--- config.mk ---
export PLATFORM = ihp-sg13g2
export DESIGN_NAME = seg7_scan_driver
export DESIGN_NICKNAME = d
export VERILOG_FILES = /design/src/rtl/seg7_pkg.sv /design/src/rtl/seg7_scan_driver_hex_seg_lut.sv /design/src/rtl/seg7_scan_driver.sv
export SDC_FILE = /design/constraint.sdc
export NUM_CORES = 1
export LEC_CHECK = 0
export BUFFER_PORTS_ARGS = -buffer_cell sg13g2_buf_2
export CORE_ASPECT_RATIO = 1.2
export CORE_MARGIN = 20
export CORE_UTILIZATION = 50
export CTS_CLUSTER_SIZE = 5
export DETAILED_ROUTE_END_ITERATION = 6
export PLACE_DENSITY = 0.78
export SETUP_SLACK_MARGIN = 0.1
export SLEW_MARGIN = 5
export SYNTH_ARGS = -nofsm -noshare
export SYNTH_HDL_FRONTEND = slang
export SYNTH_HIERARCHICAL = 1
export SYNTH_SLANG_ARGS = --single-unit
export TNS_END_PERCENT = 1
--- constraint.sdc ---
create_clock -name clk -period 2.07 [get_ports clk]
set_input_delay 0.1035 -clock clk [delete_from_list [all_inputs] [get_ports clk]]
set_output_delay 0.1035 -clock clk [all_outputs]
set_load 0.005 [all_outputs]
--- src/rtl/seg7_pkg.sv ---
// Shared constants for the multiplexed 7-segment scan driver: blank pattern,
// hex decode table (g..a, active low) and a width helper.
package seg7_pkg;

    localparam logic [6:0] SEG_BLANK = 7'h7F;

    localparam logic [6:0] HEX_SEG_TABLE [16] = '{
        7'b1000000, 7'b1111001, 7'b0100100, 7'b0110000,
        7'b0011001, 7'b0010010, 7'b0000010, 7'b1111000,
        7'b0000000, 7'b0011000, 7'b0001000, 7'b0000011,
        7'b1000110, 7'b0100001, 7'b0000110, 7'b0001110
    };

    // Minimum of one bit so a counter never collapses to zero width.
    function automatic int clog2(input int value);
        int width;
        width = 1;
        while ((32'sd1 <<< width) < value) begin
            width = width + 1;
        end
        return width;
    endfunction

endpackage

--- src/rtl/seg7_scan_driver_hex_seg_lut.sv ---
// Combinational hex nibble to active-low seven-segment pattern (g..a).
module hex_seg_lut
    import seg7_pkg::*;
(
    input  logic [3:0] i_nibble,
    output logic [6:0] o_seg_n
);

    // Table lookup; every nibble value has an entry.
    always_comb begin
        o_seg_n = HEX_SEG_TABLE[i_nibble];
    end

endmodule

--- src/rtl/seg7_scan_driver.sv ---
// Scans an N-digit common-anode display one digit at a time from shadowed
// hex data, with decimal points, leading-zero blanking and per-digit blink.
module seg7_scan_driver
    import seg7_pkg::*;
#(
    parameter int NUM_DIGITS = 4,
    parameter int SCAN_DIV   = 50000,
    parameter int BLINK_LOG2 = 6
) (
    input  logic                    clk,
    input  logic                    rst,
    input  logic [4*NUM_DIGITS-1:0] value,
    input  logic                    load,
    input  logic [NUM_DIGITS-1:0]   dp_in,
    input  logic [NUM_DIGITS-1:0]   blink_en,
    input  logic                    blank_lz,
    output logic [6:0]              seg_n,
    output logic                    dp_n,
    output logic [NUM_DIGITS-1:0]   an_n,
    output logic                    frame_tick
);

    localparam int IDX_W = clog2(NUM_DIGITS);
    localparam int PRE_W = clog2(SCAN_DIV);

    logic [PRE_W-1:0]          r_presc;
    logic [IDX_W-1:0]          r_idx;
    logic [4*NUM_DIGITS-1:0]   r_sh_value;
    logic [NUM_DIGITS-1:0]     r_sh_dp;
    logic [NUM_DIGITS-1:0]     r_sh_blink;
    logic [BLINK_LOG2-1:0]     r_frame_cnt;
    logic                      r_blink_phase;
    logic                      r_wrap_d;

    logic                      w_presc_last;
    logic                      w_idx_last;
    logic                      w_wrap;
    logic [3:0]                w_nibble;
    logic [6:0]                w_dec_seg_n;
    logic [NUM_DIGITS-1:0]     w_hi_zero;
    logic                      w_lz_blank;
    logic                      w_blink;
    logic                      w_sel_dp;
    logic [NUM_DIGITS-1:0]     w_an_n;

    assign w_presc_last = (r_presc == PRE_W'(SCAN_DIV - 1));
    assign w_idx_last   = (r_idx == IDX_W'(NUM_DIGITS - 1));
    assign w_wrap       = w_presc_last & w_idx_last;
    assign w_nibble     = r_sh_value[{r_idx, 2'b00} +: 4];
    assign w_sel_dp     = r_sh_dp[r_idx];
    assign w_blink      = r_sh_blink[r_idx] & r_blink_phase;
    assign w_lz_blank   = blank_lz & (r_idx != '0) & w_hi_zero[r_idx];
    assign w_an_n       = ~({{(NUM_DIGITS-1){1'b0}}, 1'b1} << r_idx);

    // Bit i set when nibble i and every more significant nibble are zero.
    always_comb begin
        w_hi_zero = '0;
        for (int i = 0; i < NUM_DIGITS; i++) begin
            w_hi_zero[i] = ~|(r_sh_value >> (4 * i));
        end
    end

    hex_seg_lut u_lut (
        .i_nibble (w_nibble),
        .o_seg_n  (w_dec_seg_n)
    );

    // Shadow capture, scan counters, blink phase and registered pin drive.
    always_ff @(posedge clk) begin
        if (rst) begin
            r_presc       <= '0;
            r_idx         <= '0;
            r_sh_value    <= '0;
            r_sh_dp       <= '0;
            r_sh_blink    <= '0;
            r_frame_cnt   <= '0;
            r_blink_phase <= 1'b0;
            r_wrap_d      <= 1'b0;
            seg_n         <= SEG_BLANK;
            dp_n          <= 1'b1;
            an_n          <= '1;
            frame_tick    <= 1'b0;
        end else begin
            if (load) begin
                r_sh_value <= value;
                r_sh_dp    <= dp_in;
                r_sh_blink <= blink_en;
            end else begin
                r_sh_value <= r_sh_value;
                r_sh_dp    <= r_sh_dp;
                r_sh_blink <= r_sh_blink;
            end

            if (w_presc_last) begin
                r_presc <= '0;
                r_idx   <= w_idx_last ? '0 : r_idx + IDX_W'(1);
            end else begin
                r_presc <= r_presc + PRE_W'(1);
                r_idx   <= r_idx;
            end

            if (w_wrap) begin
                r_frame_cnt   <= r_frame_cnt + BLINK_LOG2'(1);
                r_blink_phase <= r_blink_phase ^ (&r_frame_cnt);
            end else begin
                r_frame_cnt   <= r_frame_cnt;
                r_blink_phase <= r_blink_phase;
            end

            // Delayed so the pulse lines up with digit 0 appearing on the pins.
            r_wrap_d   <= w_wrap;
            frame_tick <= r_wrap_d;
            an_n       <= w_an_n;

            if (w_blink) begin
                seg_n <= SEG_BLANK;
                dp_n  <= 1'b1;
            end else if (w_lz_blank) begin
                seg_n <= SEG_BLANK;
                dp_n  <= ~w_sel_dp;
            end else begin
                seg_n <= w_dec_seg_n;
                dp_n  <= ~w_sel_dp;
            end
        end
    end

endmodule

# Word-level counts from Yosys, hierarchy flattened
# Memory sizes are Yosys's and may differ from the RTL's. A register that Yosys moved wholly into a read port is not among the register bits.
# Index checks and enable logic that the tools add are counted.
[totals]
reg_bits = 56
romBits = 112
wordCells = 48
memories = 1
[memory_table]
columns = ["name", "depth", "word_bits", "rd", "rd_ports_with_merged_regs", "wr", "line_no", "rtl"]
rows = [
  ["(no name shown)", 16, 7, 1, 1, 0, "seg7_scan_driver_hex_seg_lut.sv:11", "o_seg_n = HEX_SEG_TABLE[i_nibble];"],
]
[classes]
add_sub_neg = 3
n_lt_le_gt_ge = 1
n_eq_ne = 2
n_shift = 2
n_mux = 7
bitwise = 8
reduce_logical = 13
[ops]
columns = ["operator", "n"]
rows = [
  ["$add A16 B1 Y16 const B", 1],
  ["$eq A16 B16 Y1 const B", 1],
  ["$reduce_or A16 Y1", 1],
  ["$shiftx A16 B5 Y4", 1],
  ["$reduce_or A12 Y1", 1],
  ["$reduce_or A8 Y1", 1],
  ["$add A6 B1 Y6 const B", 1],
  ["$bmux W1 S2", 3],
  ["$reduce_and A6 Y1", 1],
  ["$not A4 Y5", 1],
  ["$and A1 B1 Y1", 4],
  ["$logic_not A1 Y1", 4],
  ["$not A4 Y4", 1],
  ["$reduce_or A2 Y1", 2],
  ["$reduce_or A4 Y1", 1],
  ["$shl A1 B2 Y4 const A", 1],
  ["$lt A2 B3 Y1 const B", 1],
  ["$mux W1", 3],
  ["$reduce_or A3 Y1", 1],
  ["$add A2 B1 Y2 const B", 1],
  ["$eq A2 B2 Y1 const B", 1],
  ["$mux W2", 1],
  ["$reduce_bool A2 Y1", 1],
  ["$not A1 Y1", 1],
  ["$xor A1 B1 Y1", 1],
]

# Logic depth before layout (Yosys ltp)
# Gate-level depths: netlist of run 1.
[depth]
word_depth = 6
ltp_mapped = 7

# Modules after synthesis
# The synthesis of run 1 kept the hierarchy.
[by_module_without_submodules]
columns = ["module", "instances", "cells_per_inst", "area_per_inst_um2"]
rows = [
  ["seg7_scan_driver", 1, 289, 5383.3],
  ["hex_seg_lut", 1, 38, 460.7],
]

# Worst setup path after synthesis of run 1
# Ideal clock, no wire load.
[synth_timing]
path_type = "flip-flop to flip-flop"
from = "reg r_idx[0]"
to = "reg seg_n[6]"
setup_ps = 126
arrival_ps = 1209
required_time_ps = 1944
setup_slack_ps = 735
path_stages_with_launch = 8
synth_period_minus_slack_ps = 1335
cell_sequence = "dfrbpq_1 buf_1 mux4_1 buf_16 nor2b_2 nand3_1 nand3_1 nand3b_1"
[synth_via]
elab_cells_between_ends = 11
classes_between = "shift: 1; mux: 4; bitwise: 4; reduce/logical: 2"
[synth_rtl]
columns = ["item", "line_no", "rtl"]
rows = [
  ["start, declared", "seg7_scan_driver.sv:27", "logic [IDX_W-1:0] r_idx;"],
  ["start signal, assigned", "seg7_scan_driver.sv:96", "r_idx <= w_idx_last ? '0 : r_idx + IDX_W'(1);"],
  ["start signal, assigned", "seg7_scan_driver.sv:99", "r_idx <= r_idx;"],
  ["$shiftx A16 B5 Y4", "seg7_scan_driver.sv:49", "assign w_nibble = r_sh_value[{r_idx, 2'b00} +: 4];"],
  ["named net w_nibble[3]", "seg7_scan_driver.sv:38", "logic [3:0] w_nibble;"],
  ["$not A4 Y5 (not written as such)", "seg7_scan_driver_hex_seg_lut.sv:11", ""],
  ["end, declared", "seg7_scan_driver.sv:17", "output logic [6:0] seg_n,"],
]
# The timed path passes the listed nets, and every way through them passes these cells. The select of a mux whose other input is x is not followed.
# A chain may end at the register's enable or synchronous reset.

# Worst setup path in the final report of run 1
[layout_timing]
from = "reg r_presc[1]"
to = "reg r_presc[9]"
[layout_via]
elab_chain_cells = 2
elab_cells_between_ends = 3
classes_between = "add/sub: 1; eq/ne: 1; reduce/logical: 1"
[layout_rtl]
columns = ["item", "line_no", "rtl"]
rows = [
  ["start, declared", "seg7_scan_driver.sv:26", "logic [PRE_W-1:0] r_presc;"],
  ["start signal, assigned", "seg7_scan_driver.sv:98", "r_presc <= r_presc + PRE_W'(1);"],
  ["branches (longest 2 deep; another with $add A16 B1 Y16)", "-", ""],
]
# Parallel ways; which one is timed is not known.

==> impl_metrics.toml, run 1 <==
[logic_synthesis]
synth_top_cell_by_area = "dfrbpq_1"
ys_types = 34
synthTopCellsByArea = "dfrbpq_1 53%, nand2_1 4.5%, a21oi_1 4.3%, nand2b_1 4.2%, mux4_1 3.9%"
synth_top_cell_area_share = 0.5281
syn_area_per_cell_um2 = 17.87
ys_warn_count = 4
synthCells = 327
ys_seq_area_frac = 0.5281
syn-cell-area_um2 = 5844
synth_seq_cells = 63

[timing]
rsz0062_at_grt = "no"
finalCriticalPeriod_ps = 1471
tns_ps = 0
hold_viol_final = 0
drv_fanout = 1
worstMarginPinSlew_ps = 351.6
setup_viol = 0
fmax_ghz = 0.6799
fin_crit_sh = 0.7105
postLayoutSetupSlackWorst_ps = 599.2
maxSlewHeadroom = 0.8598
finalClockSkew_ps = 3.948
finalMaxSlewViolations = 0

[worst_setup_path]
start_kind = "flop"
cp_max_fo = 8
cp.required_ps = 2280
crit_path_top_delay_cell = "o21ai_1"
critPathMostFrequentCell = "buf_1"
path_cells = "nand4_1, buf_1, or4_1, o21ai_1, buf_1, nor2_1"
r2r_cells = 6
crit_path_end_kind = "flop"
crit_buf_inv = 2
criticalPathCategory = "reg -> reg"
r2r-end = "r_presc[9]"
rr_startpoint = "r_presc[1]"
arrival_ps = 1680
crit_family = "simple AND/OR/NAND/NOR gates"
cpPeakStageDelay_ps = 300
r2r_slack_ps = 600

[run]
maxCapViolations = 0

[grt]
grt_pass1_wl_mm = 15.96
grt_pass1_vias = 2665
gr-total-overflow = 0
antenna_found_initial = 0
grt_max_degree = 17
groute.usage.overall = 0.06427

[floorplan]
nWellTaps = 0
coreArea_um2 = 11160
placementRows = 30
die_w_um = 138.7
ios = 41
dieArea_um2 = 21970
start_util = 0.5237
dieHeight_um = 158.4

[clocking]
clock_latency_ps = 330
cts-root-buf = "buf_4"
h-tree-depth = 4
path_clk_slew_ps = 30
clockBufferDepth = 2
ctsResizeCount = 0
numCtsBuffers = 17
cts_tree = "done"
numClockSinks = 63

[drt]
via_count = 2528
drc = 0
metal2_length_mm = 5.510
avgRoutedWirePerCell_um = 20.00
wl_metal3_mm = 3.805
firstDrtPassIters = 4
drt-total-wl_mm = 9.522
via_per_inst = 5.311
postRouteAntennaNets = 0
wl_metal4_um = 205
drt_iter0_markers = 173

[finish]
register_area_um2 = 3086
fin_util = 0.6650
num-fill-cells = 565
diodes = 0
nets = 505
syn_to_final_growth_pct = 26.98
multi_input_area_um2 = 2449
drive_gt1_frac = 0.1324

[placement]
dpl_worst_slack_ps = 616.1
hpwl_mm = 6.962
portBuffers = 40
finalWeightedCongestion = 0.4984

[power]
ir_worst_vdd_mv = 4.774
powerDensity_nw_per_um2 = 373.4
p_leak_uw = 0.2735

[run_status]
status = "finished, violations left"
violations = "max-fanout violations"

[hold_path]
min_from = "load"
min_path_cells = 3
hold_path_end = "r_sh_value[7]"
holdCritPathClass = "in -> reg"
## synth_stat cells
| cell type | instances |
|---|---|
| dfrbpq_1 | 63 |
| nand2_1 | 36 |
| nor2_1 | 29 |
| a21oi_1 | 28 |
| nand2b_1 | 27 |
| buf_1 | 15 |
| nand3_1 | 13 |
| nand3b_1 | 10 |
| nor2b_1 | 10 |
| nor4_1 | 10 |
| xnor2_1 | 10 |
| inv_1 | 8 |
| mux2_1 | 8 |
| nand4_1 | 7 |
| nor3_1 | 7 |
| mux4_1 | 6 |
| o21ai_1 | 6 |
| xor2_1 | 5 |
| or2_1 | 4 |
| a22oi_1 | 3 |
| buf_8 | 3 |
| nor2b_2 | 3 |
| a21o_1 | 2 |
| and2_1 | 2 |
| buf_2 | 2 |
| or4_1 | 2 |
| and4_1 | 1 |
| buf_16 | 1 |
| buf_4 | 1 |
| nand2b_2 | 1 |
| nor2_2 | 1 |
| nor3_2 | 1 |
| or3_1 | 1 |
| tiehi | 1 |
## power breakdown
group	internal [µW]	switching (µW)
clock network	582	324
logic	93.9	77.8
registers	1680	16.3
## routing by layer
layer / global-route usage / vias to the layer above / part of all wire
Metal2: 0.1769 / 1081 / 0.58
Metal4: 0 / 0 / 0.022
Metal5: 0 / - / 0
Metal1: - / 1400 / -
Metal3: 0.09047 / 47 / 0.40
## cells by family after synthesis
group                  Yosys count  synth area share
AND/OR/NAND/NOR                165            0.2552
buffers and inverters           30           0.05154
flip-flops                      63            0.5281
multiplexers                    14           0.06396
other                            1          0.001242
XOR/XNOR                        15           0.03726
AO/OA/AOI/OAI                   39           0.06270
## through the flow
stage | hold WS, ps | instance area (µm²) | power, µW | cells
6_report | 31.41 | 7421 | 2771 | 476
5_1_grt | 28.71 | 7421 | 2860 | 476
4_1_cts | 2.621 | 7421 | 2789 | 476
3_5_place_dp | 253.8 | 6566 | 1843 | 430
3_3_place_gp | 250.8 | 6566 | 1838 | 430
2_1_floorplan | 209.3 | 6294 | 1803 | 389
## registers in the layout, indices dropped and copies added, names as in the netlist, 2 cells and up
| name | flops |
|---|---|
| r_presc | 16 |
| r_sh_value | 16 |
| seg_n | 7 |
| r_frame_cnt | 6 |
| an_n | 4 |
| r_sh_blink | 4 |
| r_sh_dp | 4 |
| r_idx | 2 |
## layout make-up
type	count	share of cell area
clock buffer	17	0.05281
clock inverter	1	0.0007335
inverter	8	0.005868
multi-input combinational	233	0.3301
sequential	63	0.4159
tie	63	0.06161
timing repair buffer	91	0.1330
## timing repair
item,CTS,global route
setup buffers,0,0
setup endpoints to repair,0,0
hold endpoints to repair,24,0
hold buffers,28,0
## tightest hold or removal path: cells and delay by family
family | cells | cell delay [ps]
AOI/OAI and AO/OA | 1 | 60
buffers and inverters | 1 | 90
and+or+nand+nor | 1 | 70
## worst max path at each step
stage	from	to	slack (ps)	cells past startpoint
detailed placement	r_presc[1]	r_presc[9]	620	6
finish	r_presc[1]	r_presc[9]	600	6
floorplan	r_idx[0]	seg_n[6]	740	7
global route	r_presc[1]	r_presc[9]	450	6
global placement	r_presc[0]	r_presc[3]	650	6
CTS	r_presc[1]	r_presc[9]	590	6
## placed cells by master, fill, tap and decap left out, drive strengths merged, types with 13 or more instances in the layout
master / instances
nand2: 36
dlygate4sd3: 28
nor2: 30
dfrbpq: 63
nor2b: 13
a21oi: 28
tiehi: 63
nand2b: 28
nand3: 13
buf: 80
Note: power is estimated with default switching activity, not from simulation.
==> run 2, diff against run 1 <==
ABC_AREA = 1   (was default)
clock period = 1.44 ns   (was 2.07 ns; I/O delays follow)
==> run 2 against run 1 <==
  * The flow still finishes with violations (max-fanout violations)
  * Sequential cell count unchanged
  * Worst hold slack better by 170 ps
  * Via count up 9.8%
  * Sequential share of layout area up 0.15 points
  * Combinational power up 51%
  * Critical path depth up 4
  * Final area down 0.29%
  * Clock-buffer cell count unchanged
  * Critical path type unchanged
  * Largest power group unchanged
  * Highest routed layer is now Metal5
==> impl_metrics.toml, run 2 <==
[logic_synthesis]
synth_xor_area_frac = 0.005241
synthCells = 355
synth.most_common_cell = "dfrbpq_1"
synthTopCellsByArea = "dfrbpq_1 56%, a21oi_1 5.4%, o21ai_1 5.4%, inv_1 5.0%, nor2_1 4.5%"
synth_flop_cell = "dfrbpq_1"
synth_top_cell_area_share = 0.5572
ys_warn_count = 4
syn_area_per_cell_um2 = 15.60
synth_seq_cells = 63
synth_comb_area_leader = "simple AND/OR/NAND/NOR gates"
ys_seq_area_frac = 0.5572
synthSimpleGateAreaFrac = 0.2358
syn-cell-area_um2 = 5539
synth_compound_area_frac = 0.1257
ys_types = 27
yosys-top-cells-count = "63 x dfrbpq_1, 51 x inv_1, 34 x nor2_1"
synthMuxAreaShare = 0
synth_top_cell_by_area = "dfrbpq_1"

[clocking]
clock_latency_ps = 330
clockBufferDepth = 2
cts-root-buf = "buf_4"
numClockSinks = 63
cts_tree = "done"
numCtsBuffers = 17
path_clk_slew_ps = 30
h-tree-depth = 4

[finish]
drive_gt1_frac = 0.1594
layout_common_cells = "63 x tiehi, 62 x dfrbpq_1, 50 x inv_1"
fin_util = 0.7066
nets = 556
syn_to_final_growth_pct = 33.57
top_regs = "r_presc: 16 flops, r_sh_value: 16 flops, seg_n: 7 flops"
diodes = 0
final_common_cell = "tiehi"
fin_cells = 527
multi_input_area_um2 = 2050
num-fill-cells = 489
register_area_um2 = 3088

[power]
p_leak_uw = 0.2399
clkPwrFrac = 0.325
p_comb_frac = 0.065
ir_worst_vdd_mv = 6.216
p_switching_uw = 617.4
seqPwrFrac = 0.610
powerDensity_nw_per_um2 = 541.2
p_int_uw = 3387
power.share.switching = 0.1542

[timing]
finalClockSkew_ps = 7.004
maxSlewHeadroom = 0.9121
finalMaxSlewViolations = 0
tns_ps = 0
worstMarginPinSlew_ps = 220.5
setup_viol = 0
hold_viol_final = 0
fmax_ghz = 0.7366
rsz0062_at_grt = "yes"
drv_fanout = 1
postLayoutSetupSlackWorst_ps = 82.43
fin_crit_sh = 0.9428
finalCriticalPeriod_ps = 1358

[grt]
gr-total-overflow = 0
grt_pass1_wl_mm = 16.11
antenna_found_initial = 0
groute.usage.overall = 0.06976
grt_max_degree = 17
grt_pass1_vias = 2750

[drt]
firstDrtPassIters = 4
postRouteAntennaNets = 0
avgRoutedWirePerCell_um = 19.00
via_count = 2775
drt_iter0_markers = 170
via_per_inst = 5.266
drt-total-wl_mm = 10.01
drc = 0

[floorplan]
dieHeight_um = 155.3
start_util = 0.5290
coreArea_um2 = 10470
ios = 41
dieArea_um2 = 21130
placementRows = 29
nWellTaps = 0
die_w_um = 136.1

[run]
maxCapViolations = 0

[placement]
hpwl_mm = 7.540
portBuffers = 40
finalWeightedCongestion = 0.5133
dp.cells = 479
dpl_worst_slack_ps = 65.78

[worst_setup_path]
crit_path_end_kind = "flop"
path_cells = "nand2_2, nor3_2, nand4_1, buf_2, nor3_2, nand3_1, nor3_2, nand2_2, nand2b_2, nor2b_2"
arrival_ps = 1570
r2r_cells = 10
cpPeakStageDelay_ps = 190
start_kind = "flop"
cp.required_ps = 1650
cp_max_fo = 4
critPathMostFrequentCell = "nor3_2"
crit_path_top_delay_cell = "dfrbpq_1"
criticalPathCategory = "reg -> reg"

[run_status]
violations = "max-fanout violations"
status = "finished, violations left"

[hold_path]
min_path_cells = 6
holdCritPathClass = "in -> reg"
[run 2: what timing repair did]
item | in CTS | in global routing
pin swaps | 0 | 5
gates resized for setup | 2 | 6
hold endpoints to repair | 30 | 0
gates cloned | 0 | 0
setup endpoints to repair | 4 | 28
hold buffers | 27 | 0
setup buffers | 0 | 3
[run 2: final timing paths]
kind	slack [ps]	to	from
hold reg to reg	270	frame_tick	r_wrap_d
hold / removal	200	seg_n[2]	blank_lz
setup reg to reg	80	r_presc[15]	r_presc[1]
setup / recovery	80	r_presc[15]	r_presc[1]
[run 2: per-layer routing]
metal | part of all wire | wire (µm) | track usage
Metal2 | 0.54 | 5395 | 0.1857
Metal5 | 0.0022 | 22 | 0
Metal4 | 0.069 | 686 | 0.001761
Metal3 | 0.39 | 3908 | 0.1009
[run 2: worst max-delay path, delay by kind of cell (launching register included)]
family / cells / cell delay, ps
buffers and inverters: 1 / 120
DFF: 1 / 190
and+or+nand+nor: 9 / 930
[run 2: through the flow]
step	cell area (µm²)	total power (µW)	hold slack, ps
final	7399	4004	203.7
after global routing	7399	4146	226.4
after CTS	7347	4028	199.5
after detailed placement	6497	2667	240.7
after global placement	6497	2660	236.7
after floorplan	5989	2593	171.5
[run 2: final cells by class]
cell class	count	area share
clock inverters	1	0.0007357
flip-flops and latches	63	0.4174
tie cells	63	0.06180
multi-input cells	225	0.2771
inverters	54	0.04242
clock buffers	17	0.05297
repair buffers	104	0.1476
[run 2: kinds of logic after synthesis]
| logic type | after synthesis |
|---|---|
| xor+xnor | 2 |
| simple gates | 148 |
| flops | 63 |
| compound gates | 75 |
| other cells | 1 |
| buf+inv | 66 |
[run 2: power groups by stage]
stage               Sequential [µW]  Clock (µW)  Combinational, µW
floorplan                      2460           0                135
global placement               2460           0                198
detailed placement             2460           0                204
CTS                            2440        1340                250
global route                   2450        1410                290
finish                         2440        1300                259
